### src/rtl/branch_predictor_if.sv
// Fetch/execute port bundle of the branch predictor.
// Fetch: lookup_pc in; predict_taken/predict_target/pc_next out.
// Execute: upd_* and clear in; mispredict_cnt out.
interface branch_predictor_if #(
  parameter int CNT_W = 16
);
  logic [31:0]      lookup_pc;
  logic             predict_taken;
  logic [31:0]      predict_target;
  logic [31:0]      pc_next;
  logic             upd_en;
  logic [31:0]      upd_pc;
  logic             upd_taken;
  logic [31:0]      upd_target;
  logic             upd_pred_taken;
  logic [31:0]      upd_pred_target;
  logic             clear;
  logic [CNT_W-1:0] mispredict_cnt;

  modport master (
    output lookup_pc,
    input  predict_taken, predict_target,
    input  pc_next,
    output upd_en, upd_pc, upd_taken,
    output upd_target, upd_pred_taken,
    output upd_pred_target, clear,
    input  mispredict_cnt
  );

  modport slave (
    input  lookup_pc,
    output predict_taken, predict_target,
    output pc_next,
    input  upd_en, upd_pc, upd_taken,
    input  upd_target, upd_pred_taken,
    input  upd_pred_target, clear,
    output mispredict_cnt
  );
endinterface

### src/rtl/branch_predictor.sv
// Direct-mapped BTB with saturating direction counters.
// Ports: CLK, nRST (async low), bp (slave side of branch_predictor_if).
module branch_predictor #(
  parameter int ENTRIES = 16,
  parameter int CTR_W   = 2,
  parameter int CNT_W   = 16
) (
  input logic CLK,
  input logic nRST,
  branch_predictor_if.slave bp
);
  localparam int IDX_W = $clog2(ENTRIES);
  localparam int TAG_W = 30 - IDX_W;

  typedef logic [IDX_W-1:0] idx_t;
  typedef logic [TAG_W-1:0] tag_t;
  typedef logic [CTR_W-1:0] ctr_t;

  localparam ctr_t CMAX = '1;
  // WT = MSB only, WN = all ones below MSB
  localparam ctr_t WN = CMAX >> 1;
  localparam ctr_t WT = CMAX ^ WN;

  logic [ENTRIES-1:0] valid_q;
  tag_t               tag_q [ENTRIES];
  logic [31:0]        tgt_q [ENTRIES];
  ctr_t               ctr_q [ENTRIES];
  logic [CNT_W-1:0]   cnt_q, cnt_d;

  idx_t        l_idx;
  tag_t        l_tag;
  logic        l_hit;
  logic        l_taken;
  logic [31:0] l_tgt;

  assign l_idx = bp.lookup_pc[IDX_W+1:2];
  assign l_tag = bp.lookup_pc[31:IDX_W+2];

  always_comb begin
    l_hit   = valid_q[l_idx]
            && (tag_q[l_idx] == l_tag);
    l_taken = l_hit && ctr_q[l_idx][CTR_W-1];
    l_tgt   = valid_q[l_idx] ? tgt_q[l_idx]
                             : 32'd0;
  end

  assign bp.predict_taken  = l_taken;
  assign bp.predict_target = l_tgt;
  assign bp.pc_next = l_taken ? l_tgt
                    : bp.lookup_pc + 32'd4;

  idx_t u_idx;
  tag_t u_tag;
  logic u_hit;
  ctr_t u_ctr, u_inc, u_dec;
  logic mispred;

  assign u_idx = bp.upd_pc[IDX_W+1:2];
  assign u_tag = bp.upd_pc[31:IDX_W+2];

  always_comb begin
    u_hit = valid_q[u_idx]
         && (tag_q[u_idx] == u_tag);
    u_ctr = ctr_q[u_idx];
    u_inc = (u_ctr == CMAX) ? u_ctr
          : u_ctr + ctr_t'(1);
    u_dec = (u_ctr == '0) ? u_ctr
          : u_ctr - ctr_t'(1);
  end

  // Wrong direction, or right "taken" to the wrong place.
  assign mispred =
    (bp.upd_taken != bp.upd_pred_taken)
    || (bp.upd_taken && bp.upd_pred_taken
        && (bp.upd_target != bp.upd_pred_target));

  always_comb begin
    cnt_d = cnt_q;
    if (bp.upd_en && mispred && (cnt_q != '1))
      cnt_d = cnt_q + CNT_W'(1);
  end

  assign bp.mispredict_cnt = cnt_q;

  always_ff @(posedge CLK or negedge nRST) begin
    if (!nRST) begin
      valid_q <= '0;
      cnt_q   <= '0;
      for (int i = 0; i < ENTRIES; i++) begin
        tag_q[i] <= '0;
        tgt_q[i] <= '0;
        ctr_q[i] <= WN;
      end
    end else begin
      cnt_q <= cnt_d;
      if (bp.clear) begin
        valid_q <= '0;
        for (int i = 0; i < ENTRIES; i++)
          ctr_q[i] <= WN;
      end else if (bp.upd_en) begin
        if (u_hit) begin
          if (bp.upd_taken) begin
            ctr_q[u_idx] <= u_inc;
            tgt_q[u_idx] <= bp.upd_target;
          end else begin
            ctr_q[u_idx] <= u_dec;
          end
        end else if (bp.upd_taken) begin
          valid_q[u_idx] <= 1'b1;
          tag_q[u_idx]   <= u_tag;
          tgt_q[u_idx]   <= bp.upd_target;
          ctr_q[u_idx]   <= WT;
        end
      end
    end
  end

  logic unused_pc_lsb;
  assign unused_pc_lsb = ^{bp.lookup_pc[1:0],
                           bp.upd_pc[1:0]};
endmodule

### src/flat_wrapper.sv
// flat-port wrapper written by rule: the top's interface ports become plain ports
module branch_predictor_flat 
#(
  parameter int ENTRIES = 16,
  parameter int CTR_W   = 2,
  parameter int CNT_W   = 16
)
  (CLK, nRST, bp_lookup_pc, bp_predict_taken, bp_predict_target, bp_pc_next, bp_upd_en, bp_upd_pc, bp_upd_taken, bp_upd_target, bp_upd_pred_taken, bp_upd_pred_target, bp_clear, bp_mispredict_cnt);
  branch_predictor_if #(.CNT_W(CNT_W)) bp_i ();
  input logic CLK;
  input logic nRST;
  input wire logic [$bits(bp_i.lookup_pc)-1:0] bp_lookup_pc;
  output wire logic [$bits(bp_i.predict_taken)-1:0] bp_predict_taken;
  output wire logic [$bits(bp_i.predict_target)-1:0] bp_predict_target;
  output wire logic [$bits(bp_i.pc_next)-1:0] bp_pc_next;
  input wire logic [$bits(bp_i.upd_en)-1:0] bp_upd_en;
  input wire logic [$bits(bp_i.upd_pc)-1:0] bp_upd_pc;
  input wire logic [$bits(bp_i.upd_taken)-1:0] bp_upd_taken;
  input wire logic [$bits(bp_i.upd_target)-1:0] bp_upd_target;
  input wire logic [$bits(bp_i.upd_pred_taken)-1:0] bp_upd_pred_taken;
  input wire logic [$bits(bp_i.upd_pred_target)-1:0] bp_upd_pred_target;
  input wire logic [$bits(bp_i.clear)-1:0] bp_clear;
  output wire logic [$bits(bp_i.mispredict_cnt)-1:0] bp_mispredict_cnt;
  assign bp_i.lookup_pc = bp_lookup_pc;
  assign bp_predict_taken = bp_i.predict_taken;
  assign bp_predict_target = bp_i.predict_target;
  assign bp_pc_next = bp_i.pc_next;
  assign bp_i.upd_en = bp_upd_en;
  assign bp_i.upd_pc = bp_upd_pc;
  assign bp_i.upd_taken = bp_upd_taken;
  assign bp_i.upd_target = bp_upd_target;
  assign bp_i.upd_pred_taken = bp_upd_pred_taken;
  assign bp_i.upd_pred_target = bp_upd_pred_target;
  assign bp_i.clear = bp_clear;
  assign bp_mispredict_cnt = bp_i.mispredict_cnt;
  branch_predictor #(.ENTRIES(ENTRIES), .CTR_W(CTR_W), .CNT_W(CNT_W)) u_core (.CLK(CLK), .nRST(nRST), .bp(bp_i));
endmodule
### config.mk
export PLATFORM = asap7
export DESIGN_NAME = branch_predictor_flat
export DESIGN_NICKNAME = d
export VERILOG_FILES = /design/src/rtl/branch_predictor_if.sv /design/src/rtl/branch_predictor.sv /design/src/flat_wrapper.sv
export SDC_FILE = /design/constraint.sdc
export NUM_CORES = 2
export LEC_CHECK = 0
export ABC_AREA = 0
export BUFFER_PORTS_ARGS = -buffer_cell BUFx2_ASAP7_75t_R
export CORE_ASPECT_RATIO = 0.6
export CORE_UTILIZATION = 55
export CORNER = TC
export CTS_CLUSTER_SIZE = 28
export DETAILED_ROUTE_END_ITERATION = 16
export PLACE_DENSITY = 0.77
export SLEW_MARGIN = 5
export SYNTH_ARGS = -nofsm -noshare
export SYNTH_HDL_FRONTEND = slang
export SYNTH_SLANG_ARGS = --single-unit
### constraint.sdc
# times in ps, capacitances in fF
create_clock -name CLK -period 480 [get_ports CLK]
set_clock_uncertainty 5 [all_clocks]
set_input_delay 24 -clock CLK [delete_from_list [all_inputs] [get_ports CLK]]
set_output_delay 24 -clock CLK [all_outputs]
set_load 10 [all_outputs]
### asap7_excerpts/config.mk
# Excerpt of asap7/config.mk
# A value set with ?= is a default, which the design's own settings replace.
export DONT_USE_CELLS          = *x1p*_ASAP7* *xp*_ASAP7*
export DONT_USE_CELLS          += SDF* ICG*
export IO_PLACER_H             ?= M4
export IO_PLACER_V             ?= M5
export MIN_ROUTING_LAYER       ?= M2
export MIN_CLK_ROUTING_LAYER   ?= M4
export MAX_ROUTING_LAYER       ?= M7
### asap7_excerpts/tech.lef
# Excerpt of asap7/lef/asap7_tech_1x_201209.lef
LAYER M1
  TYPE ROUTING ;
  DIRECTION VERTICAL ;
  PITCH 0.036 ;
  WIDTH 0.018 ;
END M1
LAYER M2
  TYPE ROUTING ;
  DIRECTION HORIZONTAL ;
  WIDTH 0.018 ;
  PITCH 0.045 0.036 ;
END M2
LAYER M3
  TYPE ROUTING ;
  DIRECTION VERTICAL ;
  PITCH 0.036 ;
  WIDTH 0.018 ;
END M3
LAYER M4
  TYPE ROUTING ;
  DIRECTION HORIZONTAL ;
  PITCH 0.048 ;
  WIDTH 0.024 ;
END M4
LAYER M5
  TYPE ROUTING ;
  DIRECTION VERTICAL ;
  PITCH 0.048 ;
  WIDTH 0.024 ;
END M5
LAYER M6
  TYPE ROUTING ;
  DIRECTION HORIZONTAL ;
  PITCH 0.064 ;
  WIDTH 0.032 ;
END M6
LAYER M7
  TYPE ROUTING ;
  DIRECTION VERTICAL ;
  PITCH 0.064 ;
  WIDTH 0.032 ;
  TYPE ROUTING ;
  DIRECTION VERTICAL ;
END M7
# Excerpt of asap7/lef/asap7sc7p5t_28_R_1x_220121a.lef
SITE asap7sc7p5t
  CLASS CORE ;
  SIZE 0.054 BY 0.270 ;
END asap7sc7p5t
### asap7_excerpts/setRC.tcl
# Excerpt of asap7/setRC.tcl
# kohm/um and fF/um, for estimates until the routed wires are extracted.
set_layer_rc -layer M2 -resistance 4.62311E-02 -capacitance 1.84542E-01
set_layer_rc -layer M3 -resistance 3.63251E-02 -capacitance 1.53955E-01
set_layer_rc -layer M4 -resistance 2.03083E-02 -capacitance 1.89434E-01
set_layer_rc -layer M5 -resistance 1.93005E-02 -capacitance 1.71593E-01
set_layer_rc -layer M6 -resistance 1.18619E-02 -capacitance 1.76146E-01
set_layer_rc -layer M7 -resistance 1.25311E-02 -capacitance 1.47030E-01
set_wire_rc -signal -resistance 3.23151E-02 -capacitance 1.73323E-01
set_wire_rc -clock -resistance 5.13971E-02 -capacitance 1.44549E-01
### asap7_excerpts/cells.lib
/* An excerpt, not the whole library; the values are those that the flow read. Cells: for some kinds
   of gate, the type with the most total area after synthesis. Some cells of the worst setup path
   after layout are included. Some of that path's arcs have their delay table, with only the index
   points near the path's slews and loads. Of an arc's conditions, only those that set its delay on
   the path are kept. All files have the units and conditions of the first. Other cells, attributes
   and tables are omitted. */
/* asap7/lib/NLDM/asap7sc7p5t_AO_RVT_TT_nldm_211120.lib.gz */
library (asap7sc7p5t_AO_RVT_TT_nldm_211120) {
  delay_model : table_lookup;
  capacitive_load_unit (1,ff);
  leakage_power_unit : "1pW";
  time_unit : "1ps";
  voltage_unit : "1V";
  input_threshold_pct_fall : 50;
  input_threshold_pct_rise : 50;
  nom_temperature : 25;
  nom_voltage : 0.7;
  output_threshold_pct_fall : 50;
  output_threshold_pct_rise : 50;
  slew_lower_threshold_pct_fall : 10;
  slew_lower_threshold_pct_rise : 10;
  slew_upper_threshold_pct_fall : 90;
  slew_upper_threshold_pct_rise : 90;
  operating_conditions (PVT_0P7V_25C) {
    process : 1;
    temperature : 25;
    voltage : 0.7;
  }
  lu_table_template (delay_template_7x7_x1) {
    variable_1 : input_net_transition;
    variable_2 : total_output_net_capacitance;
  }
  cell (AO21x1_ASAP7_75t_R) {
    area : 0.08748;
    leakage_power () {
      value : 121.333;
    }
    pin (Y) {
      direction : output;
      function : "(A1 * A2) + (B)";
      max_capacitance : 46.08;
    }
    pin (A1) {
      direction : input;
      capacitance : 0.556025;
    }
    pin (A2) {
      direction : input;
      capacitance : 0.57002;
    }
    pin (B) {
      direction : input;
      capacitance : 0.570737;
    }
  }
  cell (AO21x2_ASAP7_75t_R) {
    area : 0.10206;
    pin (Y) {
      direction : output;
      function : "(A1 * A2) + (B)";
      max_capacitance : 92.16;
      timing () {
        related_pin : "B";
        timing_sense : positive_unate;
        timing_type : combinational;
        when : "(!A1 * A2)";
        cell_fall (delay_template_7x7_x1) {
          index_1 ("5, 10");
          index_2 ("1.44, 2.88, 5.76");
          values ( \
            "25.3696, 28.8538, 34.6081", \
            "26.6295, 30.1124, 35.8648" \
          );
        }
      }
    }
    pin (A1) {
      direction : input;
      capacitance : 0.556339;
    }
    pin (A2) {
      direction : input;
      capacitance : 0.5718;
    }
    pin (B) {
      direction : input;
      capacitance : 0.572446;
    }
  }
}
/* asap7/lib/NLDM/asap7sc7p5t_INVBUF_RVT_TT_nldm_220122.lib.gz */
library (asap7sc7p5t_INVBUF_RVT_TT_nldm_211120) {
  lu_table_template (delay_template_7x7_x1) {
    variable_1 : input_net_transition;
    variable_2 : total_output_net_capacitance;
  }
  cell (BUFx6f_ASAP7_75t_R) {
    area : 0.1458;
    pin (Y) {
      direction : output;
      function : "A";
      max_capacitance : 184.32;
      timing () {
        related_pin : "A";
        timing_sense : positive_unate;
        timing_type : combinational;
        cell_rise (delay_template_7x7_x1) {
          index_1 ("40, 80");
          index_2 ("5.76, 11.52, 23.04");
          values ( \
            "27.1907, 31.4782, 39.4574", \
            "34.1041, 38.4662, 46.4557" \
          );
        }
      }
    }
    pin (A) {
      direction : input;
      capacitance : 1.20287;
    }
  }
}
/* asap7/lib/NLDM/asap7sc7p5t_OA_RVT_TT_nldm_211120.lib.gz */
library (asap7sc7p5t_OA_RVT_TT_nldm_211120) {
  cell (OA211x2_ASAP7_75t_R) {
    area : 0.11664;
    leakage_power () {
      value : 158.446;
    }
    pin (Y) {
      direction : output;
      function : "(A1 * B * C) + (A2 * B * C)";
      max_capacitance : 92.16;
    }
    pin (A1) {
      direction : input;
      capacitance : 0.488092;
    }
    pin (A2) {
      direction : input;
      capacitance : 0.516908;
    }
    pin (B) {
      direction : input;
      capacitance : 0.393812;
    }
    pin (C) {
      direction : input;
      capacitance : 0.404454;
    }
  }
}
/* asap7/lib/NLDM/asap7sc7p5t_SEQ_RVT_TT_nldm_220123.lib */
library (asap7sc7p5t_SEQ_RVT_TT_nldm_220123) {
  lu_table_template (delay_template_7x7) {
    variable_1 : input_net_transition;
    variable_2 : total_output_net_capacitance;
  }
  cell (DFFASRHQNx1_ASAP7_75t_R) {
    area : 0.37908;
    leakage_power () {
      value : 288.555;
    }
    pin (QN) {
      direction : output;
      function : "IQN";
      max_capacitance : 46.08;
      timing () {
        related_pin : "CLK";
        timing_sense : non_unate;
        timing_type : rising_edge;
        cell_rise (delay_template_7x7) {
          index_1 ("10, 20");
          index_2 ("0.72, 1.44, 2.88");
          values ( \
            "53.0107, 58.1956, 66.7304", \
            "56.3661, 61.5683, 70.0939" \
          );
        }
      }
    }
    pin (CLK) {
      direction : input;
      capacitance : 0.462899;
    }
    pin (D) {
      direction : input;
      capacitance : 0.561679;
    }
    pin (RESETN) {
      direction : input;
      capacitance : 0.73979;
    }
    pin (SETN) {
      direction : input;
      capacitance : 1.07945;
    }
    ff (IQN,IQNN) {
      clear : "!SETN";
      clocked_on : "CLK";
      next_state : "!D";
      preset : "!RESETN";
    }
  }
}
/* asap7/lib/NLDM/asap7sc7p5t_SIMPLE_RVT_TT_nldm_211120.lib.gz */
library (asap7sc7p5t_SIMPLE_RVT_TT_nldm_211120) {
  lu_table_template (delay_template_7x7_x1) {
    variable_1 : input_net_transition;
    variable_2 : total_output_net_capacitance;
  }
  cell (AND3x1_ASAP7_75t_R) {
    area : 0.08748;
    pin (Y) {
      direction : output;
      function : "(A * B * C)";
      max_capacitance : 46.08;
      timing () {
        related_pin : "B";
        timing_sense : positive_unate;
        timing_type : combinational;
        cell_fall (delay_template_7x7_x1) {
          index_1 ("20, 40");
          index_2 ("0.72, 1.44");
          values ( \
            "19.7583, 22.4385", \
            "24.8667, 27.6454" \
          );
        }
      }
    }
    pin (A) {
      direction : input;
      capacitance : 0.589755;
    }
    pin (B) {
      direction : input;
      capacitance : 0.553015;
    }
    pin (C) {
      direction : input;
      capacitance : 0.55229;
    }
  }
  cell (NAND2x1_ASAP7_75t_R) {
    area : 0.08748;
    pin (Y) {
      direction : output;
      function : "(!A) + (!B)";
      max_capacitance : 46.08;
      timing () {
        related_pin : "A";
        timing_sense : negative_unate;
        timing_type : combinational;
        cell_fall (delay_template_7x7_x1) {
          index_1 ("5, 10, 20, 40");
          index_2 ("0.72, 1.44");
          values ( \
            "7.47976, 9.5856", \
            "8.81233, 10.9406", \
            "10.6367, 13.1409", \
            "13.2224, 16.3091" \
          );
        }
      }
    }
    pin (A) {
      direction : input;
      capacitance : 0.990183;
    }
    pin (B) {
      direction : input;
      capacitance : 0.990331;
    }
  }
  cell (XNOR2x2_ASAP7_75t_R) {
    area : 0.16038;
    pin (Y) {
      direction : output;
      function : "(A * B) + (!A * !B)";
      max_capacitance : 92.16;
      timing () {
        related_pin : "B";
        timing_sense : negative_unate;
        timing_type : combinational;
        when : "!A";
        cell_rise (delay_template_7x7_x1) {
          index_1 ("20, 40");
          index_2 ("1.44, 2.88");
          values ( \
            "32.7222, 36.0274", \
            "37.669, 40.9712" \
          );
        }
      }
    }
    pin (A) {
      direction : input;
      capacitance : 0.972655;
    }
    pin (B) {
      direction : input;
      capacitance : 0.940348;
    }
  }
}
## Use of the excerpt's cells after synthesis

Cells by type:

| library cell | number | area of all instances (µm²) |
|---|---|---|
| DFFASRHQNx1 | 992 | 376.047 |
| AO21x1 | 981 | 85.818 |
| OA211x2 | 642 | 74.883 |
| NAND2x1 | 715 | 62.548 |
| AND3x1 | 469 | 41.028 |
| XNOR2x2 | 76 | 12.189 |
| BUFx6f | 11 | 1.604 |
| types not in the excerpt (33) | 3,100 | 252.526 |
| all cells | 6,986 | 906.643 |

## Slew, load and delay along the final worst setup path

Loads are pin plus wire capacitance. Wire resistance can move a delay away from a plain table lookup.

| launch | value |
|---|---|
| path kind | flip-flop to output port |
| clock arrival at the launching flip-flop | 98.3 ps |

Arcs:

| library cell | pins | edges | wire delay to the input (ps) | input transition (ps) | fanout | load capacitance (fF) | arc delay (ps) |
|---|---|---|---|---|---|---|---|
| DFFASRHQNx1 | CLK->QN | rise->rise | 0.0 | 17.6 | 2 | 1.54 | 61.3 |
| BUFx3 | A->Y | rise->rise | 0.1 | 27.2 | 2 | 1.98 | 23.1 |
| NAND2x1 | A->Y | rise->fall | 0.2 | 10.8 | 1 | 0.53 | 8.4 |
| OA211x2 | B->Y | fall->fall | 0.0 | 9.8 | 1 | 0.71 | 34.7 |
| OR3x1 | B->Y | fall->fall | 0.1 | 13.3 | 1 | 2.42 | 36.8 |
| AND3x1 | B->Y | fall->fall | 0.4 | 24.0 | 1 | 0.72 | 20.8 |
| AO21x2 | B->Y | fall->fall | 0.1 | 8.5 | 1 | 4.73 | 32.5 |
| XNOR2x2 | B->Y | fall->rise | 2.2 | 25.6 | 2 | 2.03 | 35.4 |
| AND4x2 | A->Y | rise->rise | 0.3 | 15.4 | 2 | 3.66 | 41.8 |
| AND5x2 | E->Y | rise->rise | 0.2 | 27.3 | 5 | 8.30 | 58.1 |
| BUFx6f | A->Y | rise->rise | 3.1 | 50.4 | 7 | 14.64 | 33.7 |
| NAND2x2 | B->Y | rise->fall | 4.4 | 31.5 | 1 | 0.88 | 10.5 |
| OA21x2 | B->Y | fall->fall | 0.1 | 11.6 | 1 | 1.63 | 19.6 |
| BUFx6f | A->Y | fall->fall | 0.2 | 12.0 | 1 | 10.56 | 23.0 |

| at the end point | value |
|---|---|
| arrival | 550.7 ps |
| required time | 451.0 ps |
| path slack | -99.7 ps |

==> summary.txt <==
Outcome
  • Status: complete, but fails checks
  • Failing checks: max-slew violations, negative setup slack

Routing
  • Routed vias: 79600
  • Drc violations: 0
  • Routed WL: 30700 µm
  • Iter 0 DRT Violations: 2948
  • DR WL/cell: 3.38 µm
  • Via-per-instance ratio: 8.77
  • Final ANT Viol Nets: 0
  • DRT Pass-1 Iters: 5

Placement
  • GPL Wtd Cong: 0.658
  • Placed Cells incl. Taps: 8634
  • DP HPWL: 19900 µm
  • Port buffer count: 212
  • Placed cell area: 1010 µm²
  • DP Worst Slack: -83.6 ps

Logic synthesis
  • Syn avg cell area: 0.130 µm²
  • Register area share after synthesis: 41.5%
  • Synth Flop Type: DFFASRHQNx1
  • Share of the synthesized area in the top cell type: 41.5%
  • Leading area contributor after synthesis: DFFASRHQNx1
  • Mapped cell area: 907 µm²
  • Area contributors post-synth: DFFASRHQNx1 41%, AO21x1 9.5%, OA211x2 8.3%
  • Ys async rst share: 100%
  • Gate count of the mapped netlist: 6986
  • Netlist cell types: 40
  • Syn. warnings: 1
  • FF+latch count, synth: 992

Power
  • P_leak: 0.920 µW
  • Tot Pwr: 7340 µW
  • PwrDens: 6730 nW/µm²
  • Highest ir drop seen on vdd: 4.65 mV

Setup path
  • Setup slack, reg-to-reg: -77 ps
  • FF-to-FF End: u_core.ctr_q[20]
  • CP endpoint kind: output port
  • Arr. time, crit path: 551 ps
  • CP required: 451 ps
  • Reg-to-reg startpoint: u_core.tag_q[8]
  • Critical-path maximum fanout: 7
  • Worst setup SP type: register
  • Cell depth of the worst flop-to-flop path: 15
  • Critical path class: reg -> out

Cells and area
  • Share of cells above drive strength 1: 28.8%
  • Commonest non-fill, non-tap cells in the layout: 992 x DFFASRHQNx1, 992 x TIEHIx1, 974 x AO21x1
  • Final Instance Count excl. Fillers: 9077
  • Fin area: 1090 µm²
  • N_diodes: 0
  • Final Util: 66.5%
  • Synth-to-Final Area Change: 20.3%
  • Nets: 8822

Floorplan
  • Rows: 116
  • Total Die Area: 1820 µm²
  • Starting Density: 55.3%
  • Top Ports: 215
  • Die W: 54.4 µm
  • Die Y-Extent: 33.4 µm
  • Core area: 1640 µm²

GRT
  • First-pass GRT wire length: 42700 µm
  • Largest net degree at the start of global routing: 124
  • Vias in the first global route: 66700
  • GR Overflow Total: 0
  • Total GRT Usage: 19.3%

Clock tree
  • Maximum level of the CTS H-tree: 2
  • CTS tree: done
  • Clock transition at path regs: 20 ps
  • Cell chosen for the clock root: BUFx16f
  • Sink Count: 992
  • Skew-Pair Late Insertion Delay: 101 ps
  • CTS buffer count: 49
  • Max clock buf depth: 3

Min path
  • Hold Path Stages: 4
  • Worst Hold End: u_core.tgt_q[51]
  • Worst hold path type: in -> reg
  • HP Start: bp_upd_target[19]

STA
  • Final setup vio count: 524
  • Pins Over Slew Limit: 26
  • RSZ-0062 raised after global routing: yes
  • Measured slew at the worst slew-check pin: 331 ps
  • Crit path time final: 580 ps
  • Ratio of final minimum period to clock period: 121%
  • Peak Freq: 1730 MHz
  • Final worst setup slack: -99.7 ps
  • Relative slew slack: -3.46%
  • Final Hold Fails: 0

Flow run
  • Max_cap viols: 0
## metrics by stage
stage | setup TNS [ps] | hold slack, ps
after global placement | -29478 | 33.0
after floorplan | -146 | -7.67
after detailed placement | -29503 | 34.1
after global routing | -30195 | 7.08
after CTS | -17769 | 0.160
final | -30081 | 10.1
## logic make-up (layout without fill, tap and decap cells)
| group | count (synthesis) | in the layout | share of synthesized area, % |
|---|---|---|---|
| simple gates | 2394 | 2395 | 23.5 |
| compound gates | 2157 | 2157 | 24.6 |
| buf+inv | 1354 | 2103 | 8.84 |
| flops | 992 | 992 | 41.5 |
| xor+xnor | 86 | 86 | 1.52 |
| fa+ha+maj | 2 | 2 | 0.0289 |
| other cells | 1 | 992 | 0.00482 |
## worst max-delay path by stage
stage	slack, ps	from	to
6_report	-100	u_core.tag_q[8]	bp_pc_next[18]
5_1_grt	-105	u_core.tag_q[60]	bp_pc_next[0]
4_1_cts	-97	u_core.tag_q[114]	bp_pc_next[0]
3_5_place_dp	-84	bp_upd_pc[3]	u_core.tag_q[2]
3_3_place_gp	-81	bp_upd_pc[5]	u_core.ctr_q[31]
2_1_floorplan	-4	bp_upd_pc[3]	u_core.tag_q[121]
## where the power goes
group	internal (µW)	total, µW	switching [µW]
Clock	1180	2090	909
Sequential	2660	2980	325
Combinational	1130	2270	1140
## synthesized netlist by cell type, types with 5 or more instances
cell type    instances
AND2x2              76
AND3x1             469
AND4x1              31
AND5x1              31
AO21x1             981
AO221x1             27
AO22x1               7
AO32x1              12
AOI21x1            140
AOI22x1             20
BUFx2              637
BUFx3               25
BUFx6f              11
DFFASRHQNx1        992
INVx1              677
NAND2x1            715
NAND3x1              5
NOR2x1             652
NOR3x1              11
OA211x2            642
OA21x2             171
OA33x2              10
OAI21x1            129
OAI22x1              7
OR2x2               28
OR3x1              300
OR4x1               66
OR5x1                7
XNOR2x2             76
XOR2x2              10
## sequential cells by signal, summed over array words and instances, names as in the netlist
name	cells
u_core.tag_q	416
u_core.valid_q	16
u_core.bp.mispredict_cnt	16
u_core.tgt_q	512
u_core.ctr_q	32
## critical path: stages (launching register included)
cell and delay (ps):
DFFASRHQNx1 61, BUFx3 23, NAND2x1 8, OA211x2 35, OR3x1 37, AND3x1 21, AO21x2 32, XNOR2x2 35
AND4x2 42, AND5x2 58, BUFx6f 34, NAND2x2 11, OA21x2 20, BUFx6f 23
## what timing repair did
item	4_1_cts	5_1_grt
hold buffers	154	0
gates resized for setup	440	237
cloned	53	17
pin swaps	163	122
endpoints found under the setup margin	492	529
setup buffers	94	70
hold endpoints to repair	1043	0
## final cells by class
class                   count  area, µm²
tie cells                 992       43.4
clock buffers              76       25.3
repair buffers           1333        151
fillers                  7752        550
flip-flops and latches    992        376
clock inverters            14       1.85
well taps                 350       10.2
inverters                 680       29.9
multi-input cells        4640        454
## per-layer routing
layer | wire length (µm) | part of all wire (%) | track usage (%) | up-vias
M1 | - | - | - | 26100
M2 | 8290 | 27 | 44.8 | 42200
M3 | 13100 | 43 | 34.3 | 10100
M4 | 8050 | 26 | 13.3 | 1059
M5 | 941 | 3.1 | 3.52 | 150
M6 | 242 | 0.79 | 0.737 | 5
M7 | 9 | 0.029 | 0.0490 | -
No activity file was read; power rests on OpenSTA's default activity.
